[config.mk]
export PLATFORM = ihp-sg13g2
export DESIGN_NAME = ram_sync_clr_flat
export DESIGN_NICKNAME = d
export VERILOG_FILES = /design/src/rtl/ram_sync_clr_pkg.sv /design/src/rtl/ram_sync_clr_if.sv /design/src/rtl/ram_sync_clr_core.sv /design/src/rtl/ram_sync_clr.sv /design/src/flat_wrapper.sv
export SDC_FILE = /design/constraint.sdc
export NUM_CORES = 1
export LEC_CHECK = 0
export BUFFER_PORTS_ARGS = -buffer_cell sg13g2_buf_2
export CAP_MARGIN = 20
export CORE_UTILIZATION = 62
export DETAILED_ROUTE_END_ITERATION = 7
export PLACE_DENSITY = 0.86
export SLEW_MARGIN = 20
export SYNTH_ARGS = -nofsm -noshare
export SYNTH_HDL_FRONTEND = slang
export SYNTH_SLANG_ARGS = --single-unit
[constraint.sdc]
create_clock -name clk -period 1.86 [get_ports clk]
set_input_delay 0.186 -clock clk [delete_from_list [all_inputs] [get_ports clk]]
set_output_delay 0.186 -clock clk [all_outputs]
set_load 0.01 [all_outputs]
[src/rtl/ram_sync_clr_pkg.sv]
// Shared types and helpers for the run-time-loadable RAM with clear sweep.
package ram_pkg;

    // CLEAR: sweep is filling every word with the clear value; RUN: normal traffic.
    typedef enum logic {CLEAR, RUN} ram_state_t;

    // Number of words addressed by an address bus of the given width.
    function automatic int depth_of(input int addr_w);
        return 1 << addr_w;
    endfunction

endpackage

[src/rtl/ram_sync_clr_if.sv]
// Write/read/clear bus of ram_sync_clr. master drives requests, slave answers.
interface ram_sync_clr_if #(
    parameter int ADDR_W = 3,
    parameter int DATA_W = 2
);
    import ram_pkg::*;

    logic              clr;
    logic              we;
    logic [ADDR_W-1:0] wa;
    logic [DATA_W-1:0] wd;
    logic              w_ready;
    logic              re;
    logic [ADDR_W-1:0] ra;
    logic [DATA_W-1:0] rd;
    logic              rd_valid;
    logic              busy;

    modport master (
        output clr, we, wa, wd, re, ra,
        input  w_ready, rd, rd_valid, busy
    );

    modport slave (
        input  clr, we, wa, wd, re, ra,
        output w_ready, rd, rd_valid, busy
    );

endinterface

[src/rtl/ram_sync_clr_core.sv]
// Plain synchronous storage array: one write port, one registered read port.
// A read and a write to the same word on the same edge return the old word.
module ram_core
    import ram_pkg::*;
#(
    parameter int ADDR_W = 3,
    parameter int DATA_W = 2
) (
    input  logic              clk,
    input  logic              we,
    input  logic [ADDR_W-1:0] wa,
    input  logic [DATA_W-1:0] wd,
    input  logic [ADDR_W-1:0] ra,
    output logic [DATA_W-1:0] rd_raw
);

    localparam int DEPTH = depth_of(ADDR_W);

    logic [DATA_W-1:0] mem [DEPTH];

    // Write and registered read share the edge; the read sees the pre-write word.
    always_ff @(posedge clk) begin
        if (we) begin
            mem[wa] <= wd;
        end
        rd_raw <= mem[ra];
    end

endmodule

[src/rtl/ram_sync_clr.sv]
// RAM that clears itself after reset or on request, then serves
// independent write and read traffic with one cycle of read latency.
module ram_sync_clr
    import ram_pkg::*;
#(
    parameter int              ADDR_W  = 3,
    parameter int              DATA_W  = 2,
    parameter logic [DATA_W-1:0] CLR_VAL = '0
) (
    input  logic          clk,
    input  logic          reset,
    ram_sync_clr_if.slave bus
);

    localparam int              DEPTH    = depth_of(ADDR_W);
    // Counter is one bit wider than the address so the last sweep word is unambiguous.
    localparam logic [ADDR_W:0] LAST_CNT = (ADDR_W + 1)'(DEPTH - 1);

    ram_state_t        state_reg, state_next;
    logic [ADDR_W:0]   cnt_reg, cnt_next;
    logic              rd_valid_reg, rd_valid_next;
    logic [DATA_W-1:0] rd_hold_reg;
    logic [DATA_W-1:0] rd_raw;

    logic              core_we;
    logic [ADDR_W-1:0] core_wa;
    logic [DATA_W-1:0] core_wd;

    ram_core #(
        .ADDR_W (ADDR_W),
        .DATA_W (DATA_W)
    ) u_core (
        .clk    (clk),
        .we     (core_we),
        .wa     (core_wa),
        .wd     (core_wd),
        .ra     (bus.ra),
        .rd_raw (rd_raw)
    );

    // State, sweep counter, read-valid pulse and the held copy of the last read word.
    always_ff @(posedge clk or posedge reset) begin
        if (reset) begin
            state_reg    <= CLEAR;
            cnt_reg      <= '0;
            rd_valid_reg <= 1'b0;
            rd_hold_reg  <= '0;
        end else begin
            state_reg    <= state_next;
            cnt_reg      <= cnt_next;
            rd_valid_reg <= rd_valid_next;
            if (rd_valid_reg) begin
                rd_hold_reg <= rd_raw;
            end
        end
    end

    // Next state and write-port steering: the sweep owns the write port while clearing.
    always_comb begin
        state_next    = state_reg;
        cnt_next      = cnt_reg;
        rd_valid_next = 1'b0;
        core_we       = 1'b0;
        core_wa       = bus.wa;
        core_wd       = bus.wd;
        case (state_reg)
            CLEAR: begin
                core_we  = 1'b1;
                core_wa  = cnt_reg[ADDR_W-1:0];
                core_wd  = CLR_VAL;
                cnt_next = cnt_reg + (ADDR_W + 1)'(1);
                if (cnt_reg == LAST_CNT) begin
                    state_next = RUN;
                end
            end
            RUN: begin
                // A read on the clr edge is still served; a write on it is dropped.
                rd_valid_next = bus.re;
                core_we       = bus.we & ~bus.clr;
                if (bus.clr) begin
                    state_next = CLEAR;
                    cnt_next   = '0;
                end
            end
            default: begin
                state_next = CLEAR;
                cnt_next   = '0;
            end
        endcase
    end

    assign bus.busy     = (state_reg == CLEAR);
    assign bus.w_ready  = (state_reg == RUN);
    assign bus.rd_valid = rd_valid_reg;
    // Fresh word in the cycle after an accepted read, otherwise the last word read.
    assign bus.rd       = rd_valid_reg ? rd_raw : rd_hold_reg;

endmodule

[src/flat_wrapper.sv]
// flat-port wrapper written by rule: the top's interface ports become plain ports
module ram_sync_clr_flat import ram_pkg::*;
#(
    parameter int              ADDR_W  = 3,
    parameter int              DATA_W  = 2,
    parameter logic [DATA_W-1:0] CLR_VAL = '0
)
  (clk, reset, bus_clr, bus_we, bus_wa, bus_wd, bus_re, bus_ra, bus_w_ready, bus_rd, bus_rd_valid, bus_busy);
  ram_sync_clr_if #(.ADDR_W(ADDR_W), .DATA_W(DATA_W)) bus_i ();
  input  logic clk;
  input  logic reset;
  input wire logic [$bits(bus_i.clr)-1:0] bus_clr;
  input wire logic [$bits(bus_i.we)-1:0] bus_we;
  input wire logic [$bits(bus_i.wa)-1:0] bus_wa;
  input wire logic [$bits(bus_i.wd)-1:0] bus_wd;
  input wire logic [$bits(bus_i.re)-1:0] bus_re;
  input wire logic [$bits(bus_i.ra)-1:0] bus_ra;
  output wire logic [$bits(bus_i.w_ready)-1:0] bus_w_ready;
  output wire logic [$bits(bus_i.rd)-1:0] bus_rd;
  output wire logic [$bits(bus_i.rd_valid)-1:0] bus_rd_valid;
  output wire logic [$bits(bus_i.busy)-1:0] bus_busy;
  assign bus_i.clr = bus_clr;
  assign bus_i.we = bus_we;
  assign bus_i.wa = bus_wa;
  assign bus_i.wd = bus_wd;
  assign bus_i.re = bus_re;
  assign bus_i.ra = bus_ra;
  assign bus_w_ready = bus_i.w_ready;
  assign bus_rd = bus_i.rd;
  assign bus_rd_valid = bus_i.rd_valid;
  assign bus_busy = bus_i.busy;
  ram_sync_clr #(.ADDR_W(ADDR_W), .DATA_W(DATA_W), .CLR_VAL(CLR_VAL)) u_core (.clk(clk), .reset(reset), .bus(bus_i));
endmodule
Word level (Yosys, flattened, before mapping)
Memory sizes are Yosys's and may differ from the RTL's. A register that Yosys moved wholly into a read port is not among the register bits.
Index checks and enable logic that the tools add are counted.
W data, S select, Z words.
{ "op_classes": {"n_addsub": 1, "eq_ne": 2, "mux": 12, "bitwise": 3} }
{ "op_table": {"columns": ["op", "n"], "rows": [
  ["$pmux W4 S2", 1],
  ["$mux W1", 5],
  ["$add A4 B1 Y4 const B", 1],
  ["$eq A4 B3 Y1 const B", 1],
  ["$mux W2", 2],
  ["$mux W4", 1],
  ["$pmux W1 S2", 2],
  ["$mux W3", 1],
  ["$ne A2 B2 Y1 const B", 1],
  ["$not A1 Y1", 2],
  ["$and A1 B1 Y1", 1]
]} }
{ "word_totals": {"register_bits": 8, "ramBits": 16, "elab_cells": 23, "n_memories": 1} }
{ "mem_list": {"columns": ["name", "depth", "width", "rd", "rd_ports_with_merged_regs", "write_ports", "line", "text"], "rows": [
  ["u_core.u_core.mem", 8, 2, 1, 1, 1, "ram_sync_clr_core.sv:19", "logic [DATA_W-1:0] mem [DEPTH];"]
]} }

Longest topological paths before layout
Gate-level depths: netlist of run 1.
{ "logic_depth": {"ltp_word": 5, "mapped_depth": 5, "depth_no_buf": 3} }

Cells and area by module
A second synthesis of run 1 with hierarchy kept.
{ "unflattened": {"cells_unflattened": 94, "area_unflattened_um2": 2224.5} }
{ "by_module_without_submodules": {"columns": ["mod", "instances", "cells_per_inst", "area_per_inst_um2", "seq_area_each_um2"], "rows": [
  ["ram_core", 1, 56, 1522.3, 881.8],
  ["ram_sync_clr", 1, 38, 702.2, 391.9]
]} }

Least setup slack after synthesis of run 1
No wires, ideal clock.
{ "synth_timing": {"path_type": "register to register", "startpoint": "register u_core.state_reg (netlist: u_core.bus.w_ready)", "endpoint": "memory u_core.u_core.mem[5][0]", "setup_time_ns": 0.122, "t_arrival_ns": 0.752, "t_required_ns": 1.738, "path_slack_ns": 0.986, "path_stages_with_launch": 5, "cell_sequence": "dfrbpq_1 > nand3b_1 > buf_4 > nor3_2 > mux2_1"} }
{ "synth_via": {"elab_chain_len": 4} }
{ "synth_rtl": {"columns": ["item", "line", "text"], "rows": [
  ["start, declared", "ram_sync_clr.sv:19", "ram_state_t state_reg, state_next;"],
  ["start signal, assigned", "ram_sync_clr.sv:49", "state_reg <= state_next;"],
  ["$not A1 Y1", "ram_sync_clr.sv:66", "case (state_reg)"],
  ["$pmux W1 S2", "ram_sync_clr.sv:66", null],
  ["$mux W1", "ram_sync_clr_core.sv:23", "if (we) begin"],
  ["$mux W1 (implied by the code)", "ram_sync_clr_core.sv:24", "mem[wa] <= wd;"],
  ["end, declared", "ram_sync_clr_core.sv:19", null]
]} }
Several ways; a longest one is shown, not always the timed one.

Worst setup path after layout of run 1
{ "layout_timing": {"startpoint": "register u_core.state_reg (netlist: u_core.bus.w_ready)", "endpoint": "output port bus_w_ready"} }
{ "layout_lines": {"columns": ["item", "line", "text"], "rows": [
  ["end, declared", "flat_wrapper.sv:18", "output wire logic [$bits(bus_i.w_ready)-1:0] bus_w_ready;"]
]} }
No word-level cell between the ends.

==> results.md, run 1 <==
- All-Layer GR Usage: 0.0692
- Number of cells on the worst hold path: 2
- Power spent charging and discharging nets: 0.000443 W
- Start-to-end type of the worst setup path: reg2out
- Result of the run: completed
- Clock input transition at the sequential cells of the worst setup and hold paths: 0.07 ns
- Startpoint kind of the worst setup timing path: register
- Max frequency: 939 MHz
- Maximum number of pins on one net before global-route repair: 9
- Number of global-route vias before repair: 1197
- VDD IR-drop max: 2880 µV
- Buffer cell driving the clock tree root: buf_2
- Relative area change from synthesis to final layout: 12.4%
- Beginning of the worst register-to-register path: u_core.cnt_reg[0]$_DFFE_PP0P_
- Via density per instance: 6.44
- Proportion of power drawn by combinational gates: 0.270
- Die ar.: ~10000 µm²
- First-pass GRT wire length: 7.32 mm
- Count of port buffers added during placement: 17
- Number of max-fanout violations in the final report: 0
- Multi-input combinational cell area: 1200 µm²
- Die X: roughly 100 µm
- Via count: ~1200
- Count of nets left with antenna violations after detail routing: 0
- Filler Cells Inserted: 154
- Setup repair after global routing missed its margin: false
- Standard cell area after detailed placement: 2910 µm²
- Number of buffers created by CTS: 5
- Cell count after synthesis: 143
- Starting density of the core: 0.673
- H-tree levels: 2
- Setup slack of the most critical reg-to-reg path: 0.81 ns
- Number of cell instances on the worst register-to-register path: 4
- Start point of the critical path: u_core.bus.w_ready$_DFF_PP0_
- Nets@finish: 198
- Quantity of hold-fixing buffers added after cts: 0
- Total leakage power: 76.7 nW
- Post-CTS setup repair buffer count: 0
- TritonCTS Sinks: 26
- Leftover overflow at the end of global routing: 0
- Share of total power consumed by net switching: 0.263
- Internal power consumption: between 0.001 and 0.0015 W
- Metal4 routed WL: around 300 µm
- Final antenna diode count: 0
- Max-Slew Margin vs Limit: 0.903
- Number of buffers between clock root and the deepest sink: 2
- Clock Latency Late Sink: roughly 0.2 ns
- Tap Count: 0
- TritonCTS clock tree: done
- Number of top-level pins: 18
- First-iteration detailed-routing DRC count: 57
- Flop pwr share: 0.630
- Sequential fraction of the synthesis area: 0.483
- Post-Syn Area per Cell: 18.4 µm²
- Hold path startpoint: bus_re
- Leading register cell type out of synthesis: dfrbpq_1
- Final worst path period need: around 1.1 ns
- Clk network pwr share: 0.100
- Summed instance area of the synthesized netlist: 2640 µm²
- Final HPWL DP: between 3 and 4 mm
- Hold Path End: u_core.bus.rd_valid$_DFF_PP0_
- Required arrival time at the worst endpoint: ~1.7 ns
- Max reg flops: 16
- Row count: 16
- Slew of the pin with the lowest slew margin: 0.244 ns
- Layout cell share with drive strength beyond 1: 0.151
- Count of synthesis-stage warnings from yosys: 1
- Wl on Metal2: about 2.3 mm
- WL Metal3: roughly 2.0 mm
- Power per cell area: 569 nW/µm²
- WL per Instance: ~25 µm
- # DRC: 0
- Area inside the core boundary: 3920 µm²
- Util after Layout: 0.756
- Cell area after layout: around 3000 µm²
- Crit Path Max Fanout: 8
- Yosys cell types: 27
- Height of the chip: 100 µm
- Worst r2r dst: u_core.u_core.mem[3][1]$_DFFE_PP_
- Arrival @ worst endpoint: 0.88 ns
- RePlAce Congestion: roughly 0.46
- Min-delay worst type: in2reg
- Number of flip-flops and latches in the synthesized netlist: 26
- Setup TNS after final layout: 0 ns
- Detailed-routing iteration count for the pre-antenna-repair pass: 4
- Number of gates resized after cts: 0
- Period Utilization, post-route: 0.572
- Initial antenna violation count: 0
- Final count of hold timing violations: 0
- Post-Route WL: between 4 and 5 mm
- Area occupied by registers: 1270 µm²
- CP endpoint kind: output port
- Number of failing setup endpoints in the final timing report: 0
- Setup skew after layout: 0.00625 ns
- Final max-slew violation count: 0
- Maximum Capacitance Violations: 0
==> how the worst max path moves through the flow <==
stage	endpoint	slack, ns	cells after the start
2_1_floorplan	u_core.u_core.mem[5][0]$_DFFE_PP_	0.99	4
3_3_place_gp	u_core.u_core.mem[3][0]$_DFFE_PP_	0.80	4
3_5_place_dp	u_core.u_core.mem[2][0]$_DFFE_PP_	0.76	5
4_1_cts	bus_w_ready	0.78	3
5_1_grt	bus_w_ready	0.69	3
6_report	bus_w_ready	0.80	3
==> power by group through the flow <==
stage	logic, W	registers, W	clock network, W
2_1_floorplan	0.000328	0.00105	0
3_3_place_gp	0.000428	0.00107	0
3_5_place_dp	0.000449	0.00108	0
4_1_cts	0.000451	0.00106	0.000171
5_1_grt	0.000494	0.00108	0.000190
6_report	0.000455	0.00106	0.000168
==> synth_stat cells (4+ instances only) <==
library cell / count / area share
dfrbpq_1: 26 / 0.48
inv_1: 20 / 0.041
mux2_1: 12 / 0.083
a21oi_1: 9 / 0.031
or3_1: 9 / 0.043
a221oi_1: 8 / 0.044
and3_1: 7 / 0.034
nand2_1: 5 / 0.014
nor3_1: 5 / 0.017
buf_2: 4 / 0.014
mux4_1: 4 / 0.058
nand2b_1: 4 / 0.014
nor4_1: 4 / 0.017
o21ai_1: 4 / 0.014
==> stage by stage <==
stage / instances / power, W / hold WS, ns / worst slack (ns)
6_report: 185 / 0.00169 / 0.128 / 0.795
5_1_grt: 185 / 0.00176 / 0.0952 / 0.694
4_1_cts: 185 / 0.00169 / 0.123 / 0.784
3_5_place_dp: 178 / 0.00153 / 0.302 / 0.760
3_3_place_gp: 178 / 0.00150 / 0.295 / 0.798
2_1_floorplan: 160 / 0.00138 / 0.277 / 0.986
==> metal layers <==
| metal | up-vias | share of wire | GRT usage |
|---|---|---|---|
| Metal1 | 596 | - | - |
| Metal3 | 54 | 0.44 | 0.106 |
| Metal5 | - | 0 | 0 |
| Metal4 | 0 | 0.064 | 0.00796 |
| Metal2 | 542 | 0.50 | 0.172 |
==> placed cells by master (no fill, tap or decap) <==
master	count
mux2_1	12
nor2_1	1
a21oi_1	9
nor2_2	1
and2_1	2
nor3_2	2
nor3_1	5
and3_1	7
or3_1	9
xor2_1	1
nor2b_1	3
nand3b_1	3
o21ai_1	4
buf_1	6
or2_1	1
inv_1	22
nor2b_2	3
buf_2	22
nand2b_1	4
a221oi_1	8
mux4_1	4
xnor2_1	1
dfrbpq_1	26
nand3_1	2
nor4_1	4
tiehi	18
nand2_1	5
==> cells by family (layout without fill, tap and decap cells) <==
family          Yosys count  in the layout  synth area share
compound gates           21             21            0.0887
xor+xnor                  2              2            0.0110
buf+inv                  25             50            0.0605
flops                    26             26             0.483
mux                      16             16             0.140
other cells               1             18           0.00275
simple gates             52             52             0.214
==> critical path, cell delays in order (launching register included) <==
cell      delay, ns
dfrbpq_1       0.21
buf_1          0.16
buf_1          0.18
buf_2          0.13
==> area by class of cell <==
cell class	count	area share
Clock buffer	5	0.0153
Clock inverter	2	0.00367
Inverter	20	0.0367
Multi-Input combinational cell	91	0.404
Sequential cell	26	0.430
Tie cell	18	0.0441
Timing Repair Buffer	23	0.0667
Note: power is estimated with default switching activity, not from simulation.
==> run 2, diff against run 1 <==
--- a/config.mk
+++ b/config.mk
@@ -7,9 +7,10 @@
 export LEC_CHECK = 0
 export BUFFER_PORTS_ARGS = -buffer_cell sg13g2_buf_2
 export CAP_MARGIN = 20
-export CORE_UTILIZATION = 62
+export CORE_ASPECT_RATIO = 0.8
+export CORE_UTILIZATION = 52
 export DETAILED_ROUTE_END_ITERATION = 7
-export PLACE_DENSITY = 0.86
+export PLACE_DENSITY = 0.77
 export SLEW_MARGIN = 20
 export SYNTH_ARGS = -nofsm -noshare
 export SYNTH_HDL_FRONTEND = slang
==> constraint.sdc (replaced) <==
create_clock -name clk -period 0.95 [get_ports clk]
set_input_delay 0.095 -clock clk [delete_from_list [all_inputs] [get_ports clk]]
set_output_delay 0.095 -clock clk [all_outputs]
set_load 0.01 [all_outputs]
==> results.md, run 2 (synthesis gave the netlist of run 1 again) <==
- Result of the run: completed
- WL Metal3: 2.11 mm (+4.0%)
- Via density per instance: 6.16 (-4.4%)
- All-Layer GR Usage: 0.0662 (-0.00305)
- Crit Path Max Fanout: 4 (-4)
- Number of buffers between clock root and the deepest sink: 2 (unchanged)
- Post-layout total power: 0.00350 W (+110%)
- Final HPWL DP: 3.90 mm (+6.6%)
- Setup skew after layout: 0.00432 ns (-0.00193 ns)
- Clock Latency Late Sink: 0.20 ns (about the same)
- Count of nets left with antenna violations after detail routing: 0 (unchanged)
- Wl on Metal2: 2.58 mm (+11%)
- Final worst path period need: 0.938 ns
- Period Utilization, post-route: 0.987
- Number of max-fanout violations in the final report: 0 (unchanged)
- Maximum number of pins on one net before global-route repair: 9 (unchanged)
- Arrival @ worst endpoint: 1.02 ns (+0.14 ns)
- Metal4 routed WL: 257 µm (-14%)
- Start-to-end type of the worst setup path: reg2reg
- Nets@finish: 207 (+4.5%)
- Buffer cell driving the clock tree root: buf_4
- Required arrival time at the worst endpoint: 1.03 ns (-0.64 ns)
- Number of cells on the worst hold path: 2 (unchanged)
- Maximum Capacitance Violations: 0 (unchanged)
- VDD IR-drop max: 15600 µV (+440%)
- H-tree levels: 2 (unchanged)
- Number of cell instances on the worst register-to-register path: 5 (+1)
- Cell area after layout: 3110 µm² (+4.8%)
- Final antenna diode count: 0 (unchanged)
- Number of global-route vias before repair: 1270 (+6.1%)
- Count of port buffers added during placement: 17 (unchanged)
- Filler Cells Inserted: 235 (+53%)
- Number of top-level pins: 18 (unchanged)
- Slew of the pin with the lowest slew margin: 0.234 ns (-0.0101 ns)
- Quantity of hold-fixing buffers added after cts: 0 (unchanged)
- Total leakage power: 121 nW (+58%)
- Multi-input combinational cell area: 1230 µm² (+2.4%)
- TritonCTS clock tree: done
- Min-delay worst type: in2reg
- Area occupied by registers: 1280 µm² (+0.14%)
- Final count of hold timing violations: 0 (unchanged)
- Standard cell area after detailed placement: 2960 µm² (+1.8%)
- Die ar.: 11300 µm² (+13%)
- Layout cell share with drive strength beyond 1: 0.191 (+0.0394)
- Height of the chip: 98.7 µm (-1.5%)
- Power per cell area: 1130 nW/µm² (+98%)
- Area inside the core boundary: 4790 µm² (+22%)
- Clock input transition at the sequential cells of the worst setup and hold paths: 0.05 ns (-0.02 ns)
- WL per Instance: 25.5 µm (+1.5%)
- # DRC: 0 (unchanged)
- Via count: 1195 (+0.25%)
- Number of buffers created by CTS: 5 (unchanged)
- Max reg flops: 16 (unchanged)
- Most common library cell in the layout ignoring fill and taps: dfrbpq_1
- Commonest cells after routing, fill and taps aside: dfrbpq_1 (25), inv_1 (22), buf_2 (20), tiehi (18), mux2_1 (12)
- Max frequency: ~1100 MHz
- Starting density of the core: 0.551 (-0.122)
- CP endpoint kind: register
- Tap Count: 0 (unchanged)
- Number of failing setup endpoints in the final timing report: 0 (unchanged)
- TritonCTS Sinks: 26 (unchanged)
- Detailed-routing iteration count for the pre-antenna-repair pass: 4 (unchanged)
- Setup repair after global routing missed its margin: true
- First-iteration detailed-routing DRC count: 118 (+110%)
- Startpoint kind of the worst setup timing path: register
- Die X: 115 µm (+14%)
- Leftover overflow at the end of global routing: 0 (unchanged)
- Final max-slew violation count: 0 (unchanged)
- Max-Slew Margin vs Limit: 0.907 (+0.00404)
- Initial antenna violation count: 0 (unchanged)
- Row count: 16 (unchanged)
- RePlAce Congestion: 0.458 (about the same)
- Relative area change from synthesis to final layout: 17.8%
- Post-Route WL: 4.94 mm (+6.4%)
- First-pass GRT wire length: 8.03 mm (+9.7%)
[run 2: cell types whose count changed in the layout (fill, tap and decap cells not counted), sizes merged]
cell	previous run	this run
buf	28	37
[run 2: path summary, 6_finish.rpt]
kind                                                 start                                end  slack (ns)
max                           u_core.bus.w_ready$_DFF_PP0_  u_core.u_core.mem[3][1]$_DFFE_PP_        0.01
min                                                 bus_re      u_core.bus.rd_valid$_DFF_PP0_        0.06
max reg2reg                   u_core.bus.w_ready$_DFF_PP0_  u_core.u_core.mem[3][1]$_DFFE_PP_        0.01
min reg2reg                u_core.rd_hold_reg[1]$_DFF_PP0_    u_core.rd_hold_reg[1]$_DFF_PP0_        0.32
max in group asynchronous                            reset    u_core.rd_hold_reg[1]$_DFF_PP0_        0.63
min in group asynchronous                            reset      u_core.cnt_reg[0]$_DFFE_PP0P_        0.29
[run 2: metrics by stage]
stage / cells / setup WS [ns] / hold slack, ns / utilization / TNS (ns)
floorplan: 160 / 0.0764 / 0.186 / - / 0
CTS: 193 / 0.00460 / 0.0539 / 0.638 / 0
finish: 194 / 0.0125 / 0.0553 / 0.649 / 0
global route: 194 / -0.0431 / 0.0394 / 0.649 / -0.326
detailed placement: 185 / -0.0209 / 0.260 / 0.618 / -0.0209
global placement: 185 / 0.0245 / 0.257 / 0.618 / 0
[run 2: layout make-up]
class                           instances  share of cell area
Timing Repair Buffer                   32              0.0911
Sequential cell                        26               0.410
Clock buffer                            5              0.0234
Tie cell                               18              0.0420
Inverter                               20              0.0350
Multi-Input combinational cell         91               0.395
Clock inverter                          2             0.00350
[run 2: per-layer routing]
| metal | share of wire | GRT usage | vias to the layer above |
|---|---|---|---|
| Metal4 | 0.052 | 0.00469 | 0 |
| Metal3 | 0.43 | 0.0995 | 44 |
| Metal2 | 0.52 | 0.169 | 533 |
| Metal1 | - | - | 618 |
| Metal5 | 0 | 0 | - |
[run 2: worst max-delay path: stages, from the launching register on]
cell and delay, ns:
dfrbpq_1 0.19, nand3b_1 0.17, buf_1 0.12, nor3_2 0.08
buf_2 0.10, mux2_1 0.16
[run 2: what timing repair did]
action,4_1_cts,5_1_grt
resized for setup,3,7
setup buffers,1,1
pin swaps,1,2
endpoints found under the setup margin,2,18
[run 2: where the power goes]
group          internal, W  total, W  switching, W
sequential         0.00194   0.00212      0.000185
combinational     0.000440  0.000942      0.000502
clock             0.000201  0.000442      0.000240
total              0.00258   0.00350      0.000927
==> run 3, diff against run 2 <==
--- a/config.mk
+++ b/config.mk
@@ -6,11 +6,10 @@
 export NUM_CORES = 1
 export LEC_CHECK = 0
 export BUFFER_PORTS_ARGS = -buffer_cell sg13g2_buf_2
-export CAP_MARGIN = 20
 export CORE_ASPECT_RATIO = 0.8
 export CORE_UTILIZATION = 52
 export DETAILED_ROUTE_END_ITERATION = 7
-export PLACE_DENSITY = 0.77
+export PLACE_DENSITY = 0.78
 export SLEW_MARGIN = 20
 export SYNTH_ARGS = -nofsm -noshare
 export SYNTH_HDL_FRONTEND = slang
==> results.md, run 3 (synthesis gave the netlist of run 1 again) <==
- Result of the run: complete, but fails checks
- Violated checks: setup timing
- # DRC: 0 (unchanged)
- Final worst path period need: 0.954 ns (+0.0164 ns)
- H-tree levels: 2 (unchanged)
- Start-to-end type of the worst setup path: reg2reg
- Area occupied by registers: 1280 µm² (unchanged)
- Crit Path Max Fanout: 4 (unchanged)
- Final worst-path setup slack: -0.00391 ns (-0.0164 ns)
- Maximum Capacitance Violations: 0 (unchanged)
- Buffer cell driving the clock tree root: buf_4
- Startpoint kind of the worst setup timing path: register
- Layout cell share with drive strength beyond 1: 0.203 (+0.0124)
- Number of failing setup endpoints in the final timing report: 2 (+2)
- First-iteration detailed-routing DRC count: 111 (-5.9%)
- Max reg flops: 16 (unchanged)
- Number of global-route vias before repair: 1257 (-1.0%)
- Most common library cell in the layout ignoring fill and taps: dfrbpq_1
- Number of buffers created by CTS: 5 (unchanged)
- Max frequency: 1050 MHz (-1.7%)
- Filler Cells Inserted: 254 (+8.1%)
- Post-layout total power: 0.00350 W (about the same)
- Hold Path End: u_core.bus.rd_valid$_DFF_PP0_
- Die X: 115 µm (unchanged)
- Leftover overflow at the end of global routing: 0 (unchanged)
- All-Layer GR Usage: 0.0648 (-0.00140)
- Critical-path cell with the highest stage delay: dfrbpq_2
- Period Utilization, post-route: 1.00 (+0.0173)
- Row count: 16 (unchanged)
- Setup repair after global routing missed its margin: true
- Height of the chip: 98.7 µm (unchanged)
- Multi-input combinational cell area: 1230 µm² (+0.30%)
- Crit path buffers/inverters: 1 (-1)
- Die ar.: 11300 µm² (unchanged)
- Gate family responsible for the most delay along the worst path: simple AND/OR/NAND/NOR gates
- Final HPWL DP: 3.75 mm (-3.9%)
- First-pass GRT wire length: 7.89 mm (-1.7%)
- Hold path startpoint: bus_re
- TritonCTS Sinks: 26 (unchanged)
- Initial antenna violation count: 0 (unchanged)
- Via density per instance: 5.98 (-2.9%)
- Power per cell area: 1120 nW/µm² (-0.24%)
- Cell Chain, Critical Path: nand3b_1, buf_2, nor3_2, mux2_1
- Total leakage power: 116 nW (-4.8%)
- Clock input transition at the sequential cells of the worst setup and hold paths: 0.05 ns (about the same)
- Tap Count: 0 (unchanged)
- Arrival @ worst endpoint: 1.04 ns (+0.02 ns)
- Max-Slew Margin vs Limit: 0.908 (+0.00192)
- Number of max-fanout violations in the final report: 0 (unchanged)
- Clock Latency Late Sink: 0.20 ns (about the same)
- TritonCTS clock tree: done
- Nets@finish: 205 (-0.97%)
- Required arrival time at the worst endpoint: 1.03 ns (about the same)
- Post-Route WL: 4.76 mm (-3.6%)
- RePlAce Congestion: 0.480 (+4.8%)
- Cell area after layout: 3120 µm² (+0.23%)
- Count of port buffers added during placement: 17 (unchanged)
- Highest cell delay on the worst timing path: 0.20 ns (about the same)
- Number of top-level pins: 18 (unchanged)
- Starting density of the core: 0.551 (unchanged)
- Number of cells on the worst hold path: 2 (unchanged)
- Setup slack of the most critical reg-to-reg path: -0.004 ns (-0.02 ns)
- Setup skew after layout: 0.00529 ns (+0.000964 ns)
- Min-delay worst type: in2reg
- Area inside the core boundary: 4790 µm² (unchanged)
- Detailed-routing iteration count for the pre-antenna-repair pass: 4 (unchanged)
- Standard cell area after detailed placement: 2960 µm² (unchanged)
- Number of cell instances on the worst register-to-register path: 4 (-1)
- CP endpoint kind: register
- Slew of the pin with the lowest slew margin: 0.229 ns (-0.00482 ns)
- Maximum number of pins on one net before global-route repair: 9 (unchanged)
- Final count of hold timing violations: 0 (unchanged)
- VDD IR-drop max: 8530 µV (-45%)
- Via count: 1148 (-3.9%)
- Final antenna diode count: 0 (unchanged)
- Final max-slew violation count: 0 (unchanged)
- Relative area change from synthesis to final layout: 18.1%
- Number of buffers between clock root and the deepest sink: 2 (unchanged)
- Beginning of the worst register-to-register path: u_core.bus.w_ready$_DFF_PP0_
- Setup TNS after final layout: -0.00648 ns (-0.00648 ns)
- Start point of the critical path: u_core.bus.w_ready$_DFF_PP0_
- Commonest cells after routing, fill and taps aside: dfrbpq_1 (25), inv_1 (22), buf_2 (21), tiehi (18), mux2_1 (12)
- Post-placement worst setup slack: -0.000451 ns (+0.0204 ns)
- Worst r2r dst: u_core.u_core.mem[7][1]$_DFFE_PP_
- Util after Layout: 0.650 (+0.00152)
- WL per Instance: 24.8 µm (-2.6%)
- Count of nets left with antenna violations after detail routing: 0 (unchanged)
==> run 3: cell count changes in the layout (fill, tap and decap cells not counted), sizes merged <==
cell,before,now
buf,37,35
==> run 3: timing repair <==
action | in CTS | in global routing
setup buffers | 0 | 0
gates resized for setup | 5 | 8
hold buffers | 0 | 0
setup endpoints to repair | 3 | 15
pin swaps | 2 | 4
==> run 3: final cells by class <==
class,count,share of cell area
inverters,20,0.0349
clock buffers,5,0.0233
tie cells,18,0.0419
repair buffers,30,0.0920
multi-input cells,91,0.395
flip-flops and latches,26,0.409
clock inverters,2,0.00349
==> run 3: worst max-delay path by stage <==
stage                                             end  slack [ns]  cells past startpoint
floorplan           u_core.u_core.mem[5][0]$_DFFE_PP_        0.08                      4
global placement    u_core.u_core.mem[4][0]$_DFFE_PP_        0.05                      4
detailed placement  u_core.u_core.mem[0][0]$_DFFE_PP_     -0.0005                      4
CTS                 u_core.u_core.mem[7][1]$_DFFE_PP_       0.007                      4
global route        u_core.u_core.mem[7][1]$_DFFE_PP_       -0.05                      4
finish              u_core.u_core.mem[7][1]$_DFFE_PP_      -0.004                      4
==> run 3: power breakdown <==
part / internal [W] / switching, W
registers: 0.00194 / 0.000158
clock network: 0.000201 / 0.000238
logic: 0.000466 / 0.000506
==> run 3: metal layers <==
metal / vias up / routed length, µm / GRT usage
Metal5: - / 0 / 0
Metal4: 0 / 58 / 0.00128
Metal3: 12 / 2100 / 0.103
Metal2: 523 / 2600 / 0.162
Metal1: 613 / - / -
==> run 3: metrics by stage <==
stage | std cells | hold WS, ns
global placement | 185 | 0.253
CTS | 192 | 0.0443
finish | 192 | 0.0503
detailed placement | 185 | 0.254
floorplan | 160 | 0.186
global route | 192 | 0.0312
==> run 3: worst reg2reg max path, stage delays in order, from the launching register on <==
cell and delay (ns):
dfrbpq_2 0.20, nand3b_1 0.18, buf_2 0.14, nor3_2 0.12, mux2_1 0.19
